--- src/rtl/aoi_stimulus_sequencer.sv ---
// Start/stop controlled 16-code sweep source for the four-input AOI gate.
// Define GRAY_SEQ_EN to emit Gray-coded {a,b,c,d} instead of plain binary.
module aoi_stimulus_sequencer #(
    parameter int DIV        = 4,
    parameter int NUM_PASSES = 1
) (
    input  logic       clk,
    input  logic       rst,
    input  logic       start,
    input  logic       stop,
    output logic       a,
    output logic       b,
    output logic       c,
    output logic       d,
    output logic       step_strobe,
    output logic       busy,
    output logic       done,
    output logic [7:0] pass_cnt
);

    typedef enum logic [1:0] {
        S_IDLE,
        S_RUN,
        S_DONE
    } state_t;

    localparam logic [15:0] LP_DIV_M1 = 16'(DIV - 1);
    localparam logic [7:0]  LP_PASSES = 8'(NUM_PASSES);

    state_t      r_state;
    state_t      w_state_nxt;
    logic [15:0] r_presc;
    logic [15:0] w_presc_nxt;
    logic [3:0]  r_bin;
    logic [3:0]  w_bin_nxt;
    logic [7:0]  r_pass;
    logic [7:0]  w_pass_nxt;
    logic [7:0]  w_pass_inc;
    logic        w_strobe_nxt;
    logic [3:0]  w_code_nxt;
    logic [3:0]  r_code;
    logic        r_strobe;
    logic        r_busy;
    logic        r_done;

    assign w_pass_inc = r_pass + 8'd1;

    always_comb begin
        w_state_nxt  = r_state;
        w_presc_nxt  = r_presc;
        w_bin_nxt    = r_bin;
        w_pass_nxt   = r_pass;
        w_strobe_nxt = 1'b0;
        unique case (r_state)
            S_IDLE: begin
                if (start && !stop) begin
                    w_state_nxt = S_RUN;
                    w_presc_nxt = 16'd0;
                    w_bin_nxt   = 4'd0;
                    w_pass_nxt  = 8'd0;
                end
            end
            S_RUN: begin
                // stop outranks any step or pass completion on the same edge
                if (stop) begin
                    w_state_nxt = S_IDLE;
                    w_presc_nxt = 16'd0;
                    w_bin_nxt   = 4'd0;
                    w_pass_nxt  = 8'd0;
                end else if (r_presc == LP_DIV_M1) begin
                    w_presc_nxt = 16'd0;
                    w_bin_nxt   = r_bin + 4'd1;
                    if (r_bin == 4'hF) begin
                        w_pass_nxt = w_pass_inc;
                        if (w_pass_inc == LP_PASSES) begin
                            w_state_nxt = S_DONE;
                        end else begin
                            w_strobe_nxt = 1'b1;
                        end
                    end else begin
                        w_strobe_nxt = 1'b1;
                    end
                end else begin
                    w_presc_nxt = r_presc + 16'd1;
                end
            end
            S_DONE: begin
                if (stop) begin
                    w_state_nxt = S_IDLE;
                    w_pass_nxt  = 8'd0;
                end else if (start) begin
                    w_state_nxt = S_RUN;
                    w_presc_nxt = 16'd0;
                    w_bin_nxt   = 4'd0;
                    w_pass_nxt  = 8'd0;
                end
            end
            default: begin
                w_state_nxt = S_IDLE;
                w_presc_nxt = 16'd0;
                w_bin_nxt   = 4'd0;
                w_pass_nxt  = 8'd0;
            end
        endcase
    end

`ifdef GRAY_SEQ_EN
    assign w_code_nxt = w_bin_nxt ^ (w_bin_nxt >> 1);
`else
    assign w_code_nxt = w_bin_nxt;
`endif

    always_ff @(posedge clk) begin
        if (rst) begin
            r_state  <= S_IDLE;
            r_presc  <= 16'd0;
            r_bin    <= 4'd0;
            r_pass   <= 8'd0;
            r_code   <= 4'd0;
            r_strobe <= 1'b0;
            r_busy   <= 1'b0;
            r_done   <= 1'b0;
        end else begin
            r_state  <= w_state_nxt;
            r_presc  <= w_presc_nxt;
            r_bin    <= w_bin_nxt;
            r_pass   <= w_pass_nxt;
            r_code   <= w_code_nxt;
            r_strobe <= w_strobe_nxt;
            r_busy   <= (w_state_nxt == S_RUN);
            r_done   <= (w_state_nxt == S_DONE);
        end
    end

    assign {a, b, c, d} = r_code;
    assign step_strobe  = r_strobe;
    assign busy         = r_busy;
    assign done         = r_done;
    assign pass_cnt     = r_pass;

endmodule

--- config.mk ---
export PLATFORM = asap7
export DESIGN_NAME = aoi_stimulus_sequencer
export DESIGN_NICKNAME = d
export VERILOG_FILES = /design/src/rtl/aoi_stimulus_sequencer.sv
export SDC_FILE = /design/constraint.sdc
export NUM_CORES = 1
export LEC_CHECK = 0
export BUFFER_PORTS_ARGS = -buffer_cell BUFx3_ASAP7_75t_R
export CAP_MARGIN = 20
export CORE_MARGIN = 2
export CORE_UTILIZATION = 55
export CORNER = BC
export CTS_BUF_LIST = BUFx8_ASAP7_75t_R
export CTS_CLUSTER_DIAMETER = 10
export DETAILED_ROUTE_END_ITERATION = 12
export PLACE_DENSITY_LB_ADDON = 0.25
export SKIP_LAST_GASP = 1
export SLEW_MARGIN = 15
export SYNTH_ARGS = -nofsm -noshare
export SYNTH_HDL_FRONTEND = slang
export SYNTH_SLANG_ARGS = --single-unit
--- constraint.sdc ---
# times in ps, capacitances in fF
create_clock -name clk -period 190 [get_ports clk]
set_clock_uncertainty 15 [all_clocks]
set_input_delay 0 -clock clk [delete_from_list [all_inputs] [get_ports clk]]
set_output_delay 0 -clock clk [all_outputs]
set_load 3 [all_outputs]
# After elaboration in Yosys (flattened, before gate mapping)
# Index checks and enable logic that the tools add are counted.
# totals
memories	0
elab_cells	61
ramBits	0
regBits	33
out_inout_bits	15
input_bits	4
romBits	0
latch_bits	0
# op_classes
div_mod_pow	0
n_eq_ne	13
n_mux	29
n_lt_le_gt_ge	0
shifts	0
add_sub_neg	3
mul	0
n_reduce_logical	7
bitwise_logic	2
# ops
op	count
$mux W16	5
$mux W8	6
$pmux W16 S3	1
$pmux W8 S3	1
$mux W4	5
$add A16 B1 Y16 const B	1
$eq A16 B2 Y1 const B	1
$mux W2	7
$pmux W4 S3	1
$ne A3 B3 Y1 const B	3
$add A8 B1 Y8 const B	1
$eq A8 B1 Y1 const B	1
$reduce_and A4 Y1	2
$ne A2 B2 Y1 const B	3
$pmux W2 S3	1
$add A4 B1 Y4 const B	1
$eq A2 B1 Y1 const B	2
$eq A2 B2 Y1 const B	2
$eq A4 B4 Y1 const B	1
$reduce_or A4 Y1	1
$reduce_and A3 Y1	1
$logic_not A2 Y1	1
$mux W1	2
$not A1 Y1	2
2 further kinds	2

# Depth between registers and ports, before layout
# Gate-level depths: netlist of the first run.
# depth
depth_word	8
mapped_depth	7

# Worst setup path before layout of the first run
# No wires, ideal clock.
# synth_timing
path_type	register -> register
start	reg r_presc[6]
end	reg r_presc[15]
synth_period_minus_slack_ps	214.4
n_path_buf	0
path_stages_with_launch	6
setup_slack_ps	-24.4
t_arrival_ps	185.2
path_cell_list	DFFHQNx1 -> OR3x1 -> OR5x1 -> OR4x1 -> OR4x1 -> OAI21x1
# synth_via
elab_chain_len	4
elab_cells_between_ends	5
# synth_lines
item	line	rtl
start, declared	32	logic [15:0] r_presc;
start signal, assigned	125	r_presc <= w_presc_nxt;
$add A16 B1 Y16 or $eq A16 B2 Y1 (tied branches)	84, 70	
$mux W16 *	70	end else if (r_presc == LP_DIV_M1) begin
$mux W16 *	65	if (stop) begin
$pmux W16 S3 *	54	unique case (r_state)
# Every way passes the cells marked *; elsewhere a longest branch is shown, timed or not.
# A chain may end at the register's enable or synchronous reset.

# Final worst setup path of the first run
# layout_timing
start	reg r_presc[4]
end	reg r_presc[15]
# Same word-level chain as after synthesis.

==> impl_metrics.toml, run 1 <==
[placed_design]
place_congestion = 0.561
dpl.cell_count = 311
dp_hpwl_um = 442
port_buffers = 18

[pwr]
power_density_nw_per_um2 = 15600
combPwrFrac_pct = 9.7
intPower_w = 0.000440
leakagePower_nw = 27.9
power.net_switching_w = 0.000120
ir_drop_v = 0.00494
finalPower_w = 0.000560
seq_power_share_pct = 44.7
swShare_pct = 21.4
pwr-share-clk_pct = 45.7

[sta]
setup_ws_ps = -10.6
drv_slew = 0
final-setup-viol-count = 10
maxSlewHeadroom_pct = 86.5
tightest_slew_ps = 43.3
fmax_mhz = 4980
rsz0062_at_grt = "yes"
hold_viol_final = 0
period_minus_slack_ps = 201
period_share_pct = 106

[finish]
instances_no_fill = 342
fin_nets = 297
diodes = 0
drive_gt1_share_pct = 45.6
syn_to_final_growth_pct = 39.4

[global_route]
grt_overflow_total = 0
grt_pass1_vias = 2167
grt_usage_pct = 6.29
grt_pass1_wl_um = 1000
grt_start_max_net_pins = 13

[cts]
cts.sinks = 31
cts_tree = "done"
clockBufferDepth = 2
cts_max_level = 2
insertion_delay_ps = 36
cts.root.buffer_cell = "BUFx8"
clk_pin_slew_ps = 11
cts_buffers = 5

[die]
dieArea_um2 = 118
ios = 19
rows = 24
die_w_um = 10.8
die_h_um = 10.8
start_util_pct = 58.9
core_um2 = 43.7

[synthesis]
yosysWarnings = 1
synth_flop_cell = "DFFHQNx1"
syn-instance-count = 207
synth.distinct_cells = 29
synth_area_um2 = 25.8
syn_avg_cell_area_um2 = 0.124
synthSimpleGateAreaFrac_pct = 35.3
async_flop_share_pct = 0
synthAdderAreaFrac_pct = 0
synth_xor_xnor_area_share_pct = 3.11
yosysSeqAreaShare_pct = 35.1
postSynthRegisterBits = 31
synth_nets = 211
synth_comb_area_leader = "simple AND/OR/NAND/NOR gates"
synth_compound_area_share_pct = 19.9

[setup_path]
worstRegToRegCells = 5
crit_type = "flop to flop"
end_kind = "flop"
critical_path_arrival_ps = 212
critPathRequiredTime_ps = 202
start_kind = "flop"
critPathMaxFanout = 3

[routing]
dr.pass1.iters = 3
ant_nets = 0
drtIter0Drc = 41
wirelength_um = 640
wl_per_cell_um = 1.87
drc = 0
via_per_inst = 7.08
vias = 2423

[job]
drv_cap = 0

[min_path]
holdPathStages = 6
hp-class = "input pin to flop"

[status]
violations = "setup timing"
outcome = "complete, but fails checks"
-- per-layer routing --
layer	routed length [um]	global-route usage (%)	up-vias	part of all wire [%]
M4	71	1.96	17	11
M5	9	1.47	0	1.4
M7	0	0	-	0
M6	0	0	0	0
M2	227	13.5	1295	35
M1	-	-	921	-
M3	331	13.3	190	52
-- timing repair --
action                                  4_1_cts  5_1_grt
setup buffers                                 6        7
hold endpoints to repair                     26        0
endpoints found under the setup margin       25       26
pin swaps                                    16       14
resized for setup                             5        2
hold buffers                                  9        0
gates cloned                                  1        0
-- cells by family after synthesis --
logic type / after synthesis
AOI/OAI and AO/OA: 46
buffers and inverters: 30
xor gates and xnor gates: 5
and+or+nand+nor: 95
DFF: 31
-- layout by cell type, fill, tap and decap left out, drive strengths merged --
cell type	n
NOR2	11
AND4	10
OR2	5
OAI21	9
AND2	8
OA21	4
AOI211	2
AOI21	9
NAND2	9
INV	24
XOR2	4
OA211	7
AO221	2
DFFHQN	31
AO32	1
BUF	93
NOR3	2
AND5	4
OR3	13
XNOR2	1
OR5	1
OR4	16
NAND3	1
AO21	12
AND3	15
-- synthesized netlist by cell type (all sizes together), types with 2 or more instances --
cell type,count,area (um^2)
DFFHQN,31,9.04
INV,23,1.02
OR4,16,1.68
AND3,15,1.31
OR3,13,1.14
AO21,12,1.05
NOR2,11,0.962
AND4,10,1.02
AOI21,9,1.05
NAND2,9,0.787
OAI21,9,1.05
AND2,8,0.700
BUF,7,0.671
OA211,7,0.816
OR2,5,0.437
AND5,4,0.467
OA21,4,0.408
XOR2,4,0.642
AO221,2,0.292
AOI211,2,0.350
NOR3,2,0.321
-- worst max-delay path, cell delays in order (launching register included) --
cell and delay, ps:
DFFHQNx1 41, OR4x1 30, OR5x1 40, OR4x1 30
OR4x1 27, OAI21x1 6
-- flip-flops by register name, summed over array words and instances, names as in the netlist --
register	flops
r_state	1
done	1
r_code	4
r_presc	16
step_strobe	1
pass_cnt	8
-- final cells by class --
cell class	instances	area, um^2
Clock inverter	1	0.0437
Sequential cell	31	9.05
Tap cell	48	1.40
Inverter	23	1.02
Multi-Input combinational cell	146	15.7
Clock buffer	7	1.22
Timing Repair Buffer	86	7.45
Fill cell	192	7.83
-- worst paths after layout --
| check | slack, ps | end | startpoint |
|---|---|---|---|
| max | -11 | r_presc[15] | r_presc[4] |
| min | 1 | r_state[0] | start |
| max reg2reg | -11 | r_presc[15] | r_presc[4] |
| min reg2reg | 34 | r_presc[15] | r_presc[15] |
-- power groups by stage --
stage / combinational, W / sequential [W] / clock (W)
global route: 0.0000560 / 0.000250 / 0.000263
detailed placement: 0.0000458 / 0.000258 / 0
CTS: 0.0000526 / 0.000250 / 0.000256
finish: 0.0000542 / 0.000250 / 0.000256
floorplan: 0.0000336 / 0.000258 / 0
global placement: 0.0000449 / 0.000258 / 0
-- stage by stage --
stage	cell area [um^2]	worst slack (ps)	utilization, %	hold WS (ps)	setup TNS, ps
2_1_floorplan	26.1	-18.5	-	-7.59	-240
3_3_place_gp	32.4	-13.9	74.1	-0.742	-262
3_5_place_dp	32.4	-16.9	74.1	-0.273	-323
4_1_cts	35.1	-5.47	80.3	0.453	-14.3
5_1_grt	35.9	-14.1	82.1	2.47	-86.8
6_report	35.9	-10.6	82.1	1.21	-36.3
(Power assumes the default switching activity.)
==> run 2: changes to the inputs <==
CORE_MARGIN = 1   (was 2)
==> run 2 against run 1 <==
The run ends with hold timing, setup timing unresolved. Critical path depth stayed put. Sequential share of layout area is 0.98 points higher. Clock power shrank 16%. Highest routed layer unchanged. Sequential power barely moved. Critical path type unchanged. Largest power group is now sequential cells. Wire length is 10% lower. Non-clock buffer count down 13. Die area decreased by 33%. Global-route usage grew 3.2 points. Worst setup slack better by 3.5 ps. Hold slack got worse by 1.9 ps.
==> impl_metrics.toml, run 2 (same netlist as run 1, synthesis figures left out) <==
[status]
outcome = "complete, but fails checks"
violations = "hold timing, setup timing"

[finish]
syn_to_final_growth_pct = 34.2
final_cell_mix = "BUFx3, DFFHQNx1, INVx1"
final_common_cell = "BUFx3"
nFillCells = 249
instances_no_fill = 331
fin_nets = 284
finalCoreUtilization_pct = 75.3
multi_input_area_um2 = 15.6
diodes = 0
regArea_um2 = 9.05
drive_gt1_share_pct = 42.7
fin_area_um2 = 34.6
regMostFlops = "r_presc"
largest_reg_flops = 16

[cts]
cts.root.buffer_cell = "BUFx8"
cts_buffers = 5
clockBufferDepth = 2
cts.sinks = 31
cts_max_level = 2
cts_tree = "done"
insertion_delay_ps = 35
clk_pin_slew_ps = 11

[sta]
period_minus_slack_ps = 197
tightest_slew_ps = 52.0
final-setup-viol-count = 11
fmax_mhz = 5070
period_share_pct = 104
rsz0062_at_grt = "yes"
setup_ws_ps = -7.10
maxSlewHeadroom_pct = 83.7
hold_viol_final = 1
whs_ps = -0.669
drv_slew = 0

[pwr]
power.net_switching_w = 0.000121
leakagePower_nw = 26.3
seq_power_share_pct = 48.6
power_density_nw_per_um2 = 14900
intPower_w = 0.000394
pwr-share-clk_pct = 41.6
ir_drop_v = 0.00406
combPwrFrac_pct = 9.9
swShare_pct = 23.5

[routing]
ant_nets = 0
wl_m4_um = 53
wl_per_cell_um = 1.74
wl_m2_um = 220
wirelength_um = 576
wl_m3_um = 293
vias = 2270
dr.pass1.iters = 3
via_per_inst = 6.86
drtIter0Drc = 48
dr.max_layer_used = "M5"
drc = 0

[placed_design]
pre_cts_ws_ps = -16.0
dp_hpwl_um = 422
dpl.cell_count = 310
dpl_cell_area_um2 = 32.3
place_congestion = 0.535
port_buffers = 18

[setup_path]
cpLargestDelayFamily = "simple AND/OR/NAND/NOR gates"
reg2reg_from = "r_presc[3]"
critPathMaxFanout = 3
worstSetupStartpoint = "r_presc[3]"
crit_path_cell_trace = "OR4x1 -> OR5x1 -> OR4x1 -> OR4x1 -> OAI21x1"
slowest_delay_ps = 41
critPathMostFrequentCell = "OR4x1"
cp.buffers_inverters = 0
critical_path_arrival_ps = 209
end_kind = "flop"
critPathRequiredTime_ps = 202
regToRegSetupSlack_ps = -7
crit_type = "flop to flop"
cpMaxStageDelayCell = "DFFHQNx1"
start_kind = "flop"

[die]
rows = 25
core_um2 = 45.9
ios = 19
die_h_um = 8.84
dieArea_um2 = 78.2
die_w_um = 8.84
start_util_pct = 56.1

[min_path]
hp-start = "start"
hp-class = "input pin to flop"

[global_route]
grt_pass1_wl_um = 958
grt_start_max_net_pins = 20
grt_usage_pct = 9.46
grt_pass1_vias = 2137
grt_overflow_total = 0

[job]
drv_cap = 0
run 2: cell types whose count changed in the layout (fill, tap and decap cells not counted), sizes merged:
cell / before / now
BUF: 93 / 78
INV: 24 / 26
run 2: path summary, 6_finish.rpt:
kind                      end  cells after the start
setup / recovery  r_presc[15]                      5
setup reg to reg  r_presc[15]                      5
hold / removal     r_state[0]                      6
hold reg to reg   r_presc[15]                      2
run 2: area by class of cell:
type | count | share of cell area, %
Multi-Input combinational cell | 146 | 45.0
Sequential cell | 31 | 26.2
Timing Repair Buffer | 73 | 18.7
Tap cell | 50 | 4.22
Inverter | 23 | 2.95
Clock buffer | 5 | 2.53
Clock inverter | 3 | 0.422
run 2: repair_timing:
item | 4_1_cts | 5_1_grt
pin swaps | 15 | 16
cloned | 0 | 0
hold buffers | 8 | 0
gates resized for setup | 4 | 2
endpoints found under the setup margin | 25 | 26
setup buffers | 3 | 3
endpoints found under the hold margin | 16 | 0
run 2: stage by stage:
step	power, W	setup TNS, ps
global route	0.000524	-96.7
detailed placement	0.000304	-206
finish	0.000515	-45.6
CTS	0.000515	-24.6
global placement	0.000303	-156
floorplan	0.000292	-240
run 2: worst reg2reg max path, delay by kind of cell (launching register included):
kind,cells,stage delay [ps]
DFF,1,41
AOI/OAI and AO/OA,1,7
and+or+nand+nor,4,127
run 2: power by group through the flow:
stage | clock (W) | sequential (W) | combinational [W]
floorplan | 0 | 0.000258 | 0.0000336
global placement | 0 | 0.000258 | 0.0000456
detailed placement | 0 | 0.000258 | 0.0000463
CTS | 0.000214 | 0.000250 | 0.0000501
global route | 0.000221 | 0.000250 | 0.0000527
finish | 0.000214 | 0.000250 | 0.0000509
run 2: layer usage:
layer / GRT usage [%] / vias to the layer above
M7: 0 / -
M6: 0 / 0
M5: 1.73 / 0
M4: 2.72 / 16
M3: 19.8 / 153
M2: 21.2 / 1206
M1: - / 895
==> run 3: changes to the inputs <==
--- a/config.mk
+++ b/config.mk
@@ -8,9 +8,9 @@
 export BUFFER_PORTS_ARGS = -buffer_cell BUFx3_ASAP7_75t_R
 export CAP_MARGIN = 20
-export CORE_MARGIN = 1
+export CORE_MARGIN = 1.2
 export CORE_UTILIZATION = 55
 export CORNER = BC
 export CTS_BUF_LIST = BUFx8_ASAP7_75t_R
-export CTS_CLUSTER_DIAMETER = 10
+export CTS_CLUSTER_DIAMETER = 40
 export DETAILED_ROUTE_END_ITERATION = 12
 export PLACE_DENSITY_LB_ADDON = 0.25
--- a/constraint.sdc
+++ b/constraint.sdc
@@ -4,3 +4,3 @@
 set_input_delay 0 -clock clk [delete_from_list [all_inputs] [get_ports clk]]
 set_output_delay 0 -clock clk [all_outputs]
-set_load 3 [all_outputs]
+set_load 5 [all_outputs]
==> run 3 against run 2 <==
The run ends with setup timing unresolved. Core utilization increased by 5.4 points. Combinational power is 2% higher. Design area grew 2.1%.
==> impl_metrics.toml, run 3 (same netlist as run 1, synthesis figures left out) <==
[cts]
cts_tree = "done"
cts.root.buffer_cell = "BUFx8"
cts_buffers = 5
cts.sinks = 31
cts_max_level = 2
clockBufferDepth = 2
clk_pin_slew_ps = 11
insertion_delay_ps = 36

[setup_path]
critical_path_arrival_ps = 208
crit_path_cell_trace = "OR4x1 -> OR5x1 -> OR4x1 -> OR4x1 -> OAI21x1"
critPathRequiredTime_ps = 202
end_kind = "flop"
worstRegToRegCells = 5
critPathMostFrequentCell = "OR4x1"
slowest_delay_ps = 44
cpMaxStageDelayCell = "DFFHQNx1"
regToRegSetupSlack_ps = -5
start_kind = "flop"
critPathMaxFanout = 4
crit_type = "flop to flop"
reg2reg_from = "r_presc[3]"
reg2reg_to = "r_presc[15]"

[routing]
via_per_inst = 6.98
dr.pass1.iters = 4
vias = 2338
ant_nets = 0
wl_m4_um = 61
wl_m3_um = 335
wl_per_cell_um = 1.80
drtIter0Drc = 52
drc = 0
wl_m2_um = 195
wirelength_um = 604

[sta]
final-setup-viol-count = 11
maxSlewHeadroom_pct = 85.5
drv_slew = 0
hold_viol_final = 0
fmax_mhz = 5120
tightest_slew_ps = 46.4
rsz0062_at_grt = "yes"
whs_ps = 6.06
period_share_pct = 103
setup_ws_ps = -5.40
period_minus_slack_ps = 195

[placed_design]
dpl_cell_area_um2 = 32.2
port_buffers = 18
place_congestion = 0.542
pre_cts_ws_ps = -18.8
dp_hpwl_um = 432

[finish]
drive_gt1_share_pct = 44.9
syn_to_final_growth_pct = 37.0
nFillCells = 188
fin_nets = 291
fin_area_um2 = 35.3
final_cell_mix = "BUFx3, DFFHQNx1, INVx1"
finalCoreUtilization_pct = 80.7
largest_reg_flops = 16
regMostFlops = "r_presc"
final_common_cell = "BUFx3"
diodes = 0

[die]
die_h_um = 9.24
core_um2 = 43.7
start_util_pct = 58.9
die_w_um = 9.24
dieArea_um2 = 85.5
ios = 19
rows = 24

[min_path]
worstHoldEndpoint = "done"
hp-class = "input pin to flop"
holdPathStages = 6
hp-start = "stop"

[pwr]
power_density_nw_per_um2 = 15200
leakagePower_nw = 27.2
ir_drop_v = 0.00537

[global_route]
grt_pass1_wl_um = 986
grt_overflow_total = 0
grt_pass1_vias = 2191
grt_start_max_net_pins = 14
grt_usage_pct = 8.69

[status]
violations = "setup timing"
outcome = "complete, but fails checks"

[job]
drv_cap = 0
## run 3: cell count changes in the layout (fill, tap and decap cells not counted)
cell / before / now
AND4x2: 2 / 1
INVx1: 24 / 21
BUFx2: 7 / 10
AND4x1: 8 / 9
INVx2: 2 / 3
BUFx3: 63 / 68
BUFx8: 5 / 6
BUFx6f: 3 / 2
AND5x1: 2 / 1
AND5x2: 2 / 3
## run 3: how the worst max path moves through the flow
stage	startpoint	endpoint	slack [ps]	cells past startpoint
after global placement	r_presc[3]	r_code[2]	-16	6
after floorplan	r_presc[2]	r_presc[15]	-18	5
final	r_presc[3]	r_presc[15]	-5	5
after global routing	r_presc[6]	r_presc[15]	-9	5
after detailed placement	r_presc[3]	r_presc[6]	-19	6
after CTS	r_presc[3]	pass_cnt[0]	-6	6
## run 3: layout make-up
class / instances / area [um^2] / share of cell area (%)
Sequential cell: 31 / 9.05 / 25.7
Clock inverter: 1 / 0.0583 / 0.165
Multi-Input combinational cell: 146 / 15.7 / 44.5
Tap cell: 48 / 1.40 / 3.97
Timing Repair Buffer: 80 / 6.97 / 19.8
Clock buffer: 6 / 1.05 / 2.98
Inverter: 23 / 1.04 / 2.93
## run 3: stage by stage
| step | setup TNS, ps | power, W | instances |
|---|---|---|---|
| final | -21.6 | 0.000536 | 335 |
| after detailed placement | -393 | 0.000302 | 308 |
| after CTS | -31.9 | 0.000533 | 333 |
| after floorplan | -257 | 0.000292 | 207 |
| after global routing | -81.1 | 0.000543 | 335 |
| after global placement | -304 | 0.000302 | 308 |
## run 3: worst max-delay path: cells and delay by family (launching register included)
| kind | cells | cell delay, ps |
|---|---|---|
| flops | 1 | 44 |
| compound gates | 1 | 7 |
| simple gates | 4 | 121 |
## run 3: what timing repair did
| action | 4_1_cts | 5_1_grt |
|---|---|---|
| endpoints found under the setup margin | 27 | 26 |
| gates resized for setup | 4 | 3 |
| pin swaps | 12 | 22 |
| hold buffers | 10 | 0 |
| endpoints found under the hold margin | 15 | 0 |
| setup buffers | 8 | 2 |
## run 3: routing by layer
metal / part of all wire [%] / track usage (%)
M4: 10 / 2.20
M2: 32 / 17.7
M6: 0 / 0
M7: 0 / 0
M3: 55 / 19.9
M5: 1.8 / 1.61
## run 3: where the power goes
group | switching (W) | total [W] | internal, W | leakage, nW
clock network | 0.0000891 | 0.000233 | 0.000144 | 0.946
registers | 0.00000144 | 0.000250 | 0.000249 | 5.16
logic | 0.0000295 | 0.0000521 | 0.0000226 | 21.1
total | 0.000120 | 0.000536 | 0.000415 | 27.2
